### config.mk
export PLATFORM = ihp-sg13g2
export DESIGN_NAME = asic_output_analyzer_flat
export DESIGN_NICKNAME = d
export VERILOG_FILES = /design/src/rtl/asic_output_analyzer_if.sv /design/src/rtl/asic_output_analyzer.sv /design/src/flat_wrapper.sv
export SDC_FILE = /design/constraint.sdc
export NUM_CORES = 1
export LEC_CHECK = 0
export ABC_AREA = 1
export BUFFER_PORTS_ARGS = -buffer_cell sg13g2_buf_2
export CAP_MARGIN = 20
export CELL_PAD_IN_SITES_DETAIL_PLACEMENT = 1
export CELL_PAD_IN_SITES_GLOBAL_PLACEMENT = 2
export CORE_MARGIN = 24
export CORE_UTILIZATION = 42
export CTS_CLUSTER_DIAMETER = 80
export CTS_CLUSTER_SIZE = 5
export DETAILED_ROUTE_END_ITERATION = 12
export PLACE_DENSITY = 0.95
export SLEW_MARGIN = 20
export SYNTH_ARGS = -nofsm -noshare
export SYNTH_HDL_FRONTEND = slang
export SYNTH_SLANG_ARGS = --single-unit
export TNS_END_PERCENT = 5
### constraint.sdc
create_clock -name clk -period 10.79 [get_ports clk]
set_input_delay 3.237 -clock clk [delete_from_list [all_inputs] [get_ports clk]]
set_output_delay 3.237 -clock clk [all_outputs]
set_load 0.05 [all_outputs]
### src/rtl/asic_output_analyzer_if.sv
// Sample/result bus between the XADC front end and the output analyzer.
// master drives samples and controls; slave is the analyzer.
interface asic_output_analyzer_if #(
  parameter int SAMPLE_WIDTH = 12
);
  logic                    sample_valid;
  logic [SAMPLE_WIDTH-1:0] aux0;
  logic [SAMPLE_WIDTH-1:0] aux1;
  logic [SAMPLE_WIDTH-1:0] aux2;
  logic [SAMPLE_WIDTH-1:0] aux3;
  logic [SAMPLE_WIDTH-1:0] threshold;
  logic                    clear;
  logic [1:0]              network_output;
  logic [SAMPLE_WIDTH-1:0] winner_avg;
  logic                    no_winner;
  logic                    result_valid;
  logic                    sample_overrun;

  modport master (
    output sample_valid, aux0, aux1, aux2, aux3, threshold, clear,
    input  network_output, winner_avg, no_winner, result_valid, sample_overrun
  );

  modport slave (
    input  sample_valid, aux0, aux1, aux2, aux3, threshold, clear,
    output network_output, winner_avg, no_winner, result_valid, sample_overrun
  );
endinterface

### src/rtl/asic_output_analyzer.sv
// Windowed per-channel averaging of four AUX samples followed by a 4-step argmax.
// Optional macro ANALYZER_HYST_EN adds hysteresis to winner changes.
module asic_output_analyzer #(
  parameter int SAMPLE_WIDTH = 12,
  parameter int WINDOW_LOG2  = 4,
  parameter int HYST         = 32
) (
  input logic                   clk,
  input logic                   rst,
  asic_output_analyzer_if.slave bus
);
  localparam int AW = SAMPLE_WIDTH + WINDOW_LOG2;
  localparam int CW = WINDOW_LOG2 + 1;
  localparam logic [CW-1:0] LAST = CW'((1 << WINDOW_LOG2) - 1);

  localparam logic [2:0] ACCUM  = 3'd0;
  localparam logic [2:0] REPORT = 3'd1;
  localparam logic [2:0] CMP0   = 3'd4;
  localparam logic [2:0] CMP1   = 3'd5;
  localparam logic [2:0] CMP2   = 3'd6;
  localparam logic [2:0] CMP3   = 3'd7;

  if (WINDOW_LOG2 < 0 || WINDOW_LOG2 > 8 || HYST < 0) begin : g_param_check
    $error("asic_output_analyzer: WINDOW_LOG2 must be 0..8 and HYST non-negative");
  end

  function automatic logic [SAMPLE_WIDTH-1:0] window_avg(input logic [AW-1:0] a);
    window_avg = SAMPLE_WIDTH'(a >> WINDOW_LOG2);
  endfunction

  logic [SAMPLE_WIDTH-1:0] aux_w  [4];
  logic [AW-1:0]           sum_w  [4];
  logic [AW-1:0]           acc_q  [4];
  logic [AW-1:0]           acc_d  [4];
  logic [SAMPLE_WIDTH-1:0] snap_q [4];
  logic [SAMPLE_WIDTH-1:0] snap_d [4];
  logic [CW-1:0]           cnt_q, cnt_d;
  logic [2:0]              state_q, state_d;
  logic [SAMPLE_WIDTH-1:0] max_q, max_d;
  logic [1:0]              idx_q, idx_d;
  logic [1:0]              net_q, net_d;
  logic [SAMPLE_WIDTH-1:0] wavg_q, wavg_d;
  logic                    nw_q, nw_d;
  logic                    rv_q, rv_d;
  logic                    ovr_q, ovr_d;

  assign aux_w[0] = bus.aux0;
  assign aux_w[1] = bus.aux1;
  assign aux_w[2] = bus.aux2;
  assign aux_w[3] = bus.aux3;

  always_comb begin
    for (int i = 0; i < 4; i++) begin
      sum_w[i] = acc_q[i] + AW'(aux_w[i]);
    end
  end

  always_comb begin
    for (int i = 0; i < 4; i++) begin
      acc_d[i]  = acc_q[i];
      snap_d[i] = snap_q[i];
    end
    cnt_d   = cnt_q;
    state_d = state_q;
    max_d   = max_q;
    idx_d   = idx_q;
    net_d   = net_q;
    wavg_d  = wavg_q;
    nw_d    = nw_q;
    rv_d    = 1'b0;
    ovr_d   = ovr_q;

    if (bus.clear) begin
      for (int i = 0; i < 4; i++) begin
        acc_d[i]  = '0;
        snap_d[i] = '0;
      end
      cnt_d   = '0;
      state_d = ACCUM;
      ovr_d   = 1'b0;
    end else begin
      // Comparator: one channel per edge, ties keep the lower index
      case (state_q)
        CMP0: begin
          max_d   = snap_q[0];
          idx_d   = 2'd0;
          state_d = CMP1;
        end
        CMP1, CMP2, CMP3: begin
          if (snap_q[state_q[1:0]] > max_q) begin
            max_d = snap_q[state_q[1:0]];
            idx_d = state_q[1:0];
          end
          state_d = (state_q == CMP3) ? REPORT : state_q + 3'd1;
        end
        REPORT: begin
          rv_d    = 1'b1;
          state_d = ACCUM;
          wavg_d  = max_q;
          if (max_q < bus.threshold) begin
            nw_d = 1'b1;
          end else begin
            nw_d = 1'b0;
`ifdef ANALYZER_HYST_EN
            if (idx_q == net_q || int'(max_q) > int'(snap_q[net_q]) + HYST) begin
              net_d = idx_q;
            end else begin
              wavg_d = snap_q[net_q];
            end
`else
            net_d = idx_q;
`endif
          end
        end
        default: ;
      endcase

      // Accumulation runs in every state so no sample is dropped
      if (bus.sample_valid) begin
        for (int i = 0; i < 4; i++) begin
          acc_d[i] = sum_w[i];
        end
        if (cnt_q == LAST) begin
          cnt_d = '0;
          for (int i = 0; i < 4; i++) begin
            acc_d[i] = '0;
          end
          if (state_q == ACCUM) begin
            for (int i = 0; i < 4; i++) begin
              snap_d[i] = window_avg(sum_w[i]);
            end
            state_d = CMP0;
          end else begin
            ovr_d = 1'b1;
          end
        end else begin
          cnt_d = cnt_q + CW'(1);
        end
      end
    end
  end

  always_ff @(posedge clk or posedge rst) begin
    if (rst) begin
      for (int i = 0; i < 4; i++) begin
        acc_q[i]  <= '0;
        snap_q[i] <= '0;
      end
      cnt_q   <= '0;
      state_q <= ACCUM;
      max_q   <= '0;
      idx_q   <= '0;
      net_q   <= '0;
      wavg_q  <= '0;
      nw_q    <= 1'b1;
      rv_q    <= 1'b0;
      ovr_q   <= 1'b0;
    end else begin
      for (int i = 0; i < 4; i++) begin
        acc_q[i]  <= acc_d[i];
        snap_q[i] <= snap_d[i];
      end
      cnt_q   <= cnt_d;
      state_q <= state_d;
      max_q   <= max_d;
      idx_q   <= idx_d;
      net_q   <= net_d;
      wavg_q  <= wavg_d;
      nw_q    <= nw_d;
      rv_q    <= rv_d;
      ovr_q   <= ovr_d;
    end
  end

  assign bus.network_output = net_q;
  assign bus.winner_avg     = wavg_q;
  assign bus.no_winner      = nw_q;
  assign bus.result_valid   = rv_q;
  assign bus.sample_overrun = ovr_q;
endmodule
### src/flat_wrapper.sv
// flat-port wrapper written by rule: the top's interface ports become plain ports
module asic_output_analyzer_flat 
#(
  parameter int SAMPLE_WIDTH = 12,
  parameter int WINDOW_LOG2  = 4,
  parameter int HYST         = 32
)
  (clk, rst, bus_sample_valid, bus_aux0, bus_aux1, bus_aux2, bus_aux3, bus_threshold, bus_clear, bus_network_output, bus_winner_avg, bus_no_winner, bus_result_valid, bus_sample_overrun);
  asic_output_analyzer_if #(.SAMPLE_WIDTH(SAMPLE_WIDTH)) bus_i ();
  input logic clk;
  input logic rst;
  input wire logic [$bits(bus_i.sample_valid)-1:0] bus_sample_valid;
  input wire logic [$bits(bus_i.aux0)-1:0] bus_aux0;
  input wire logic [$bits(bus_i.aux1)-1:0] bus_aux1;
  input wire logic [$bits(bus_i.aux2)-1:0] bus_aux2;
  input wire logic [$bits(bus_i.aux3)-1:0] bus_aux3;
  input wire logic [$bits(bus_i.threshold)-1:0] bus_threshold;
  input wire logic [$bits(bus_i.clear)-1:0] bus_clear;
  output wire logic [$bits(bus_i.network_output)-1:0] bus_network_output;
  output wire logic [$bits(bus_i.winner_avg)-1:0] bus_winner_avg;
  output wire logic [$bits(bus_i.no_winner)-1:0] bus_no_winner;
  output wire logic [$bits(bus_i.result_valid)-1:0] bus_result_valid;
  output wire logic [$bits(bus_i.sample_overrun)-1:0] bus_sample_overrun;
  assign bus_i.sample_valid = bus_sample_valid;
  assign bus_i.aux0 = bus_aux0;
  assign bus_i.aux1 = bus_aux1;
  assign bus_i.aux2 = bus_aux2;
  assign bus_i.aux3 = bus_aux3;
  assign bus_i.threshold = bus_threshold;
  assign bus_i.clear = bus_clear;
  assign bus_network_output = bus_i.network_output;
  assign bus_winner_avg = bus_i.winner_avg;
  assign bus_no_winner = bus_i.no_winner;
  assign bus_result_valid = bus_i.result_valid;
  assign bus_sample_overrun = bus_i.sample_overrun;
  asic_output_analyzer #(.SAMPLE_WIDTH(SAMPLE_WIDTH), .WINDOW_LOG2(WINDOW_LOG2), .HYST(HYST)) u_core (.clk(clk), .rst(rst), .bus(bus_i));
endmodule
; After elaboration in Yosys (flattened, before gate mapping)
; Cells that the tools add are included.
[word_totals]
ff_bits = 151
inputBits = 64
output_inout_bits = 17
elab_cells = 78
[classes]
add_sub_neg = 6
n_lt_le_gt_ge = 3
n_eq_ne = 8
muxes = 30
bitwise_logic = 3
n_reduce_logical = 11
[op_table]
columns = cell, count
row1 = two-way mux 48 bit, 4
row2 = two-way mux 64 bit, 3
row3 = adder 16 x 12 -> 16 bit, 4
row4 = two-way mux 12 bit, 3
row5 = binary-select mux 12 bit (select 2 bit), 1
row6 = case mux 12 bit (2 select lines), 1
row7 = two-way mux 3 bit, 5
row8 = two-way mux 5 bit, 3
row9 = "== test 3 bit, second input constant", 4
row10 = > comparator 12 bit, 1
row11 = less-than comparator 12 bit, 1
row12 = AND reduction 3 bit, 4
row13 = case mux 3 bit (3 select lines), 1
row14 = nonzero test 2 bit, 4
row15 = two-way mux 1 bit, 7
row16 = "adder 5 x 1 -> 5 bit, second input constant", 1
row17 = "== test 5 x 4 -> 1 bit, second input constant", 1
row18 = case mux 2 bit (2 select lines), 1
row19 = "adder 3 x 1 -> 3 bit, second input constant", 1
row20 = "== test 3 x 1 -> 1 bit, second input constant", 1
row21 = "greater-or-equal comparator 3 bit, second input constant", 1
row22 = zero test 3 bit, 1
row23 = inverter 2 -> 3 bit, 1
row24 = OR reduction 3 bit, 1
row25 = other kinds (5), 6

; Longest topological paths before layout
; Gate-level depths: netlist of run 1.
[logic_depth]
depth_word = 7
ltp_mapped = 23
ltp_nobuf = 23

; Least setup slack after synthesis of run 1
; Ideal clock, no wire load.
[synth_path]
path_type = input port to flip-flop
startpoint = in bus_aux0[0]
endpoint = reg u_core.snap_q[46] in the netlist's numbering
setup_ns = 0.119
t_arrival_ns = 4.566
required_ns = 10.671
slack_ns = 6.105
path_stages = 20
path_buffers = 0
cell_sequence = nand2_2 > o21ai_1 > nand2_2 > nand2_2 > nand2_2 > nand2_2 > nand2_2 > nand2_2 > nand3_1 > nand2_2 > nand3_1 > nand2_2 > nand2_2 > nand2_2 > nand3_1 > a21oi_2 > nand2_2 > xnor2_1 > nand2_1 > nand2_2
[synth_via]
elab_chain_cells = 5
[synth_rtl]
columns = item, line_no
row1 = start: declaration, flat_wrapper.sv:13  ; input wire logic [$bits(bus_i.aux0)-1:0] bus_aux0;
row2 = adder 16 x 12 -> 16 bit, asic_output_analyzer.sv:54  ; sum_w[i] = acc_q[i] + AW'(aux_w[i]);
row3 = two-way mux 48 bit, asic_output_analyzer.sv:128  ; if (state_q == ACCUM) begin
row4 = two-way mux 48 bit, asic_output_analyzer.sv:123  ; if (cnt_q == LAST) begin
row5 = two-way mux 48 bit, asic_output_analyzer.sv:119  ; if (bus.sample_valid) begin
row6 = two-way mux 48 bit, asic_output_analyzer.sv:73  ; if (bus.clear) begin
row7 = end signal: indexed assignment, asic_output_analyzer.sv:161  ; snap_q[i] <= snap_d[i];
row8 = end: declaration, asic_output_analyzer.sv:35  ; logic [SAMPLE_WIDTH-1:0] snap_q [4];
; No other way between the ends. The select of a mux whose other input is x is not followed.
; A chain may end at the register's enable or synchronous reset.

; Final worst setup path of run 1
[layout_path]
startpoint = in bus_aux2[0]
endpoint = reg u_core.acc_q[30] in the netlist's numbering
[layout_via]
elab_chain_cells = 4
[layout_rtl]
columns = item, line_no
row1 = start: declaration, flat_wrapper.sv:15  ; input wire logic [$bits(bus_i.aux2)-1:0] bus_aux2;
row2 = adder 16 x 12 -> 16 bit, asic_output_analyzer.sv:54
row3 = two-way mux 64 bit, asic_output_analyzer.sv:123
row4 = two-way mux 64 bit, asic_output_analyzer.sv:119
row5 = two-way mux 64 bit, asic_output_analyzer.sv:73
row6 = end signal: indexed assignment, asic_output_analyzer.sv:160  ; acc_q[i] <= acc_d[i];
row7 = end: declaration, asic_output_analyzer.sv:33  ; logic [AW-1:0] acc_q [4];
; No other way between the ends. The select of a mux whose other input is x is not followed.

==> results of run 1 <==
[cell usage in the layout (no fill, tap or decap), drive strengths merged]
cell    synthesis  layout
inv            94     103
nand3          43      43
xnor2          11      11
nor3            6       6
nand4          14      14
nor2           83      83
nand2         289     289
and2            7       7
o21ai         159     159
nand2b         16      16
a221oi          2       2
a21o            6       6
or2            11      11
a22oi          20      20
xor2           22      22
nor2b          14      14
nand3b          7       7
buf            42     209
dfrbpq        151     151
a21oi          83      83
mux2            3       3
[worst max path at each step]
stage | from | endpoint | depth (start not counted) | slack [ps]
detailed placement | bus_aux2[0] | u_core.acc_q[30] | 21 | 5750
finish | bus_aux2[0] | u_core.acc_q[30] | 21 | 6060
global route | bus_aux2[0] | u_core.acc_q[30] | 21 | 5890
CTS | bus_aux2[0] | u_core.acc_q[30] | 21 | 6090
floorplan | rst | u_core.acc_q[0] | 1 | 4770
global placement | bus_aux0[0] | u_core.snap_q[46] | 21 | 5820
[through the flow]
stage | setup WS [ps] | cells
2_1_floorplan | 4772 | 1083
3_3_place_gp | 5824 | 1201
3_5_place_dp | 5754 | 1201
4_1_cts | 6088 | 1259
5_1_grt | 5893 | 1259
6_report | 6056 | 1259
[layout make-up]
| cell class | instances | area [um^2] | share of cell area |
|---|---|---|---|
| multi-input combinational | 796 | 7120 | 0.3980 |
| clock buffer | 49 | 1504 | 0.08408 |
| timing repair buffer | 160 | 1306 | 0.07302 |
| sequential | 151 | 7397 | 0.4135 |
| clock inverter | 9 | 48.99 | 0.002738 |
| inverter | 94 | 513.5 | 0.02870 |
[logic make-up (layout without fill, tap and decap cells)]
group           Yosys count  after routing
buf+inv                 136            312
simple gates            490            490
flops                   151            151
mux                       3              3
xor+xnor                 33             33
compound gates          270            270
[power groups by stage]
stage	Clock [W]	Sequential, W	Combinational (W)
after detailed placement	0	0.000899	0.000230
after global routing	0.000670	0.000900	0.000261
after CTS	0.000646	0.000894	0.000232
after global placement	0	0.000897	0.000221
final	0.000642	0.000893	0.000230
after floorplan	0	0.000893	0.000169
[flip-flops by register name (all words and copies together), names as in the netlist]
register,cells
u_core.bus.network_output,2
u_core.acc_q,64
u_core.idx_q,2
u_core.cnt_q,5
u_core.bus.result_valid,1
u_core.bus.no_winner,1
u_core.bus.sample_overrun,1
u_core.max_q,12
u_core.bus.winner_avg,12
u_core.state_q,3
u_core.snap_q,48
[routing by layer]
metal | vias up | GRT usage
Metal3 | 132 | 0.1242
Metal4 | 4 | 0.002637
Metal2 | 3523 | 0.1916
Metal1 | 4034 | -
Metal5 | - | 0
==> flow_summary.json, run 1 <==
{
  "outcome": "complete, but fails checks",
  "violations": "max-fanout violations",
  "power_w": 0.001765,
  "min_period_ps": 4734,
  "fin_setup_tns_ps": 0,
  "drtAntennaViolNets": 0,
  "nNetsFinal": 1316,
  "ys_top_cells_by_area": "dfrbpq_1 48%, nand2_1 11%, o21ai_1 9.4%",
  "cpPeakStageDelay_ps": 160,
  "die_w_um": 239.6,
  "cp_max_fo": 4,
  "synthFlopType": "dfrbpq_1",
  "ys_warn_count": 1,
  "cts_tree": "built",
  "fmax_ghz": 0.2112,
  "synth_compound_area_frac": 0.1637,
  "r2r-end": "u_core.max_q[8]",
  "crit_family": "simple AND/OR/NAND/NOR gates",
  "period_share": 0.4387,
  "critPathSlowestCell": "o21ai_1",
  "yosys-top-cells-count": "232 x nand2_1, 159 x o21ai_1, 151 x dfrbpq_1",
  "hold-path-cell-count": 1,
  "rsz0062_at_grt": "no",
  "place_area_um2": 16340,
  "reg2reg_from": "u_core.state_q[0]",
  "drv_fanout": 1,
  "ir_worst_vdd_uv": 1970,
  "synth_comb_area_leader": "simple AND/OR/NAND/NOR gates",
  "path_class": "in2reg",
  "ios": 81,
  "cts_setup_buffers": 0,
  "syn_inst": 1083,
  "setup_viol": 0,
  "finClkSkew_ps": 4.068,
  "area_delta_synth_final_pct": 16.04,
  "internal_power_w": 0.001383,
  "die_h_um": 239.6,
  "routed.top_layer": "Metal5",
  "drtIter0Drc": 410,
  "gp_congestion": 0.5115,
  "fillers": 2557,
  "synth.avg_cell_area_um2": 14.24,
  "switchingPower_w": 0.0003805,
  "worstPathArrival_ps": 4960,
  "max-slew-margin-rel": 0.8648,
  "drtPass1Iterations": 5,
  "cp.required_ps": 11020,
  "vias": 7693,
  "combinationalPowerShare": 0.130,
  "synth_largest_area_cell": "dfrbpq_1",
  "netlist_area_um2": 15420,
  "drive_gt1_frac": 0.1581,
  "fin_util": 0.4942,
  "hold_end": "u_core.cnt_q[4]",
  "wl_um": 33600,
  "grt.overflow.total": 0,
  "cp-end-kind": "register",
  "dieArea_um2": 57400,
  "seq_area_frac_synth": 0.4798,
  "crit_buf_inv": 1,
  "cellLeakagePower_nw": 1118,
  "wl_metal3_um": 14630,
  "cpMostUsedCell": "nand2_2",
  "start_util": 0.4259,
  "maxSlewViolCount": 0,
  "core_area_um2": 36200,
  "yosysMostFrequentCell": "nand2_1",
  "syn_nets": 1147,
  "min_from": "u_core.cnt_q[4]",
  "fin_hold_ws_ps": 280.5,
  "synth_cell_type_count": 29,
  "place_hpwl_um": 26320,
  "htreeDepth": 5,
  "wl_metal2_um": 18020,
  "grt_use_total": 0.07779,
  "startpoint_type": "input pin",
  "grt_max_degree": 17,
  "tap-cell-count": 0,
  "cts_buffers": 49,
  "cellPowerDensity_nw_per_um2": 98.65,
  "synth_seq_cells": 151,
  "hold_class": "reg2reg",
  "synth_top_area_share": 0.4798,
  "grt_pass1_vias": 8130,
  "cts.sinks": 151,
  "routedWlPerCell_um": 26.69,
  "io_buffers": 80,
  "r2r_cells": 17,
  "final-hold-violation-count": 0,
  "num_rows": 50,
  "synth-simple-area-share": 0.2635,
  "synthMuxAreaShare": 0.003531,
  "diodes": 0,
  "swShare": 0.2156,
  "clk_latency_ps": 370,
  "antenna_found_initial": 0,
  "clockRootBuffer": "buf_8",
  "tightest_slew_ps": 339.0,
  "cts_hold_buffers": 0,
  "synth-xor-area-share": 0.03107,
  "clk_pin_slew_ps": 30,
  "finalInstanceArea_um2": 17890,
  "pwr-share-seq": 0.506,
  "grt_pass1_wl_um": 53160,
  "via_per_inst": 6.110,
  "drc": 0,
  "cts_resized": 0,
  "power.share.clock": 0.363,
  "maxCapViolCount": 0,
  "clockBufferDepth": 3,
  "reg2reg_slack_ps": 8590,
  "wl_metal4_um": 908,
  "path_cells": "buf_2 > nand2_2 > o21ai_1 > nand2_2 > nand2_2 > nand2_2 > nand2_2 > nand2_2 > nand2_2 > nand3_1 > nand2_2 > nand2_2 > nand2_2 > nand3_1 > nand2_2 > nand3_1 > nand2_2 > nand2_2 > nor2_2 > xnor2_1 > o21ai_1"
}
Power figures use the tool's default switching activity.
==> run 2, diff against run 1 <==
- ABC_AREA: 1 -> 0
- CORE_UTILIZATION: 42 -> 40
- PLACE_DENSITY: 0.95 -> 0.92
- clock period: 10.79 -> 4.89 ns (I/O delays scaled with it)
==> run 2 against run 1 <==
  * The flow still finishes with violations (max-fanout violations)
  * Synthesized cell count increased by 17%
  * Wire length is 22% higher
  * Synthesized area up 19%
  * Utilization decreased by 4.4 points
  * Sequential share of layout area fell by 5.1 points
  * First-iteration DRC count up 0.49%
  * Die area rose by 20%
  * Clock skew grew 1.2 ps
  * Combinational power rose to 2.7 times the previous value
  * Critical path type unchanged
  * Highest routed layer is now Metal4
==> flow_summary.json, run 2 <==
{
  "drive_gt1_frac": 0.1037,
  "reg_top3": "u_core.acc_q: 64 flops, u_core.snap_q: 48 flops",
  "grt.overflow.total": 0,
  "cellPowerDensity_nw_per_um2": 194.8,
  "io_buffers": 80,
  "wl_um": 41140,
  "outcome": "complete, but fails checks",
  "fin_hold_ws_ps": 272.6,
  "cts_hold_buffers": 0,
  "worstPathArrival_ps": 3360,
  "synth.avg_cell_area_um2": 14.44,
  "finClkSkew_ps": 5.255,
  "via_per_inst": 6.445,
  "cts_buffers": 49,
  "synth-xor-area-share": 0.06718,
  "synth_comb_area_leader": "simple AND/OR/NAND/NOR gates",
  "syn_inst": 1272,
  "drtAntennaViolNets": 0,
  "nNetsFinal": 1465,
  "hold_class": "reg2reg",
  "clockBufferDepth": 3,
  "startpoint_type": "input pin",
  "netlist_area_um2": 18370,
  "cp-end-kind": "register",
  "ir_worst_vdd_uv": 2255,
  "min_period_ps": 3109,
  "crit_buf_inv": 2,
  "regMostFlops": "u_core.acc_q",
  "routedWlPerCell_um": 29.22,
  "cp.required_ps": 5150,
  "wl_metal3_um": 19120,
  "cts.sinks": 151,
  "wl_metal4_um": 720,
  "drtPass1Iterations": 4,
  "synth_top_area_share": 0.4028,
  "yosysMostFrequentCell": "o21ai_1",
  "fmax_ghz": 0.3216,
  "yosys-top-cells-count": "159 x o21ai_1, 153 x nand2_1, 151 x dfrbpq_1",
  "drv_fanout": 1,
  "synthMuxAreaShare": 0.04367,
  "maxSlewViolCount": 0,
  "start_util": 0.4053,
  "antenna_found_initial": 0,
  "drc": 0,
  "clockRootBuffer": "buf_8",
  "grt_use_total": 0.07842,
  "num_rows": 56,
  "ios": 81,
  "maxCapViolCount": 0,
  "cts_tree": "built",
  "core_area_um2": 45320,
  "die_w_um": 262.3,
  "critPathSlowestCell": "a221oi_1",
  "max-slew-margin-rel": 0.7959,
  "synth_cell_type_count": 37,
  "crit_family": "simple AND/OR/NAND/NOR gates",
  "wl_metal2_um": 21300,
  "area_delta_synth_final_pct": 11.06,
  "drtIter0Drc": 412,
  "final-hold-violation-count": 0,
  "ys_warn_count": 1,
  "htreeDepth": 5,
  "gp_congestion": 0.5106,
  "dieArea_um2": 68790,
  "grt_pass1_vias": 9611,
  "place_hpwl_um": 31770,
  "rsz0062_at_grt": "no",
  "layout_common_cells": "159 x o21ai_1, 153 x nand2_1, 151 x dfrbpq_1",
  "syn_nets": 1336,
  "clk_latency_ps": 370,
  "synthFlopType": "dfrbpq_1",
  "synth-simple-area-share": 0.2316,
  "final_common_cell": "o21ai_1",
  "cpPeakStageDelay_ps": 400,
  "period_share": 0.6358,
  "ys_top_cells_by_area": "dfrbpq_1 40%, o21ai_1 7.9%, nand2_1 6.0%",
  "violations": "max-fanout violations",
  "cellLeakagePower_nw": 1526,
  "cts_setup_buffers": 0,
  "clk_pin_slew_ps": 30,
  "diodes": 0,
  "synth_compound_area_frac": 0.1842,
  "grt_pass1_wl_um": 64500,
  "die_h_um": 262.3,
  "cts_resized": 0,
  "synth_seq_cells": 151,
  "seq_area_frac_synth": 0.4028,
  "path_class": "in2reg",
  "tightest_slew_ps": 511.7,
  "setup_viol": 0,
  "vias": 9074,
  "fin_setup_tns_ps": 0,
  "synth_largest_area_cell": "dfrbpq_1",
  "largest_reg_flops": 64,
  "path_cells": "buf_2 > a21o_2 > a221oi_1 > a221oi_1 > nor3_2 > o21ai_1 > nand4_1 > nand3_1 > buf_1 > nand3_1 > or4_1 > nand2_1",
  "cp_max_fo": 8,
  "tap-cell-count": 0,
  "grt_max_degree": 17
}
-- run 2: cell families after synthesis --
family          count (synthesis)
buf+inv                       164
xor+xnor                       85
flops                         151
mux                            31
compound gates                343
simple gates                  498
-- run 2: power by group --
part,internal [W],switching [W]
sequential,0.00182,0.0000950
clock,0.000975,0.000457
combinational,0.000245,0.000383
total,0.00304,0.000935
-- run 2: through the flow --
step                  util  power (W)  instance area [um^2]  worst slack, ps  cells
finish              0.4502   0.003974                 20400             1781   1408
global route        0.4502   0.004131                 20400             1637   1408
detailed placement  0.4159   0.002550                 18850             1412   1350
floorplan                -   0.002406                 18370            642.3   1272
global placement    0.4159   0.002524                 18850             1484   1350
CTS                 0.4502   0.003984                 20400             1801   1408
-- run 2: routing by layer --
layer / GRT usage / part of all wire
Metal2: 0.1874 / 0.52
Metal3: 0.1317 / 0.46
Metal4: 0 / 0.018
Metal5: 0 / 0
-- run 2: worst reg2reg max path, stage delays in order, from the launching register on --
cell and delay, ps:
dfrbpq_1 290, buf_1 320, mux4_1 340, nand2b_1 140, and4_1 110, a21oi_1 120, a22oi_1 120, o21ai_1 150
nand2_1 80, o21ai_1 310, buf_1 240, a21o_1 140
-- run 2: worst paths after layout --
check,startpoint,cells after the start,to,slack [ps]
max,bus_aux0[0],12,u_core.acc_q[63],1780
min,u_core.cnt_q[4],2,u_core.cnt_q[4],270
max reg2reg,u_core.state_q[1],11,u_core.max_q[0],2410
min reg2reg,u_core.cnt_q[4],2,u_core.cnt_q[4],270
max in group asynchronous,rst,5,u_core.acc_q[39],2570
min in group asynchronous,rst,2,u_core.snap_q[20],1490
-- run 2: cell type report --
| type | instances | area [um^2] |
|---|---|---|
| flip-flops and latches | 151 | 7397 |
| fillers | 3234 | 24920 |
| clock inverters | 9 | 48.99 |
| repair buffers | 173 | 1401 |
| inverters | 69 | 375.6 |
| multi-input cells | 957 | 9673 |
| clock buffers | 49 | 1504 |
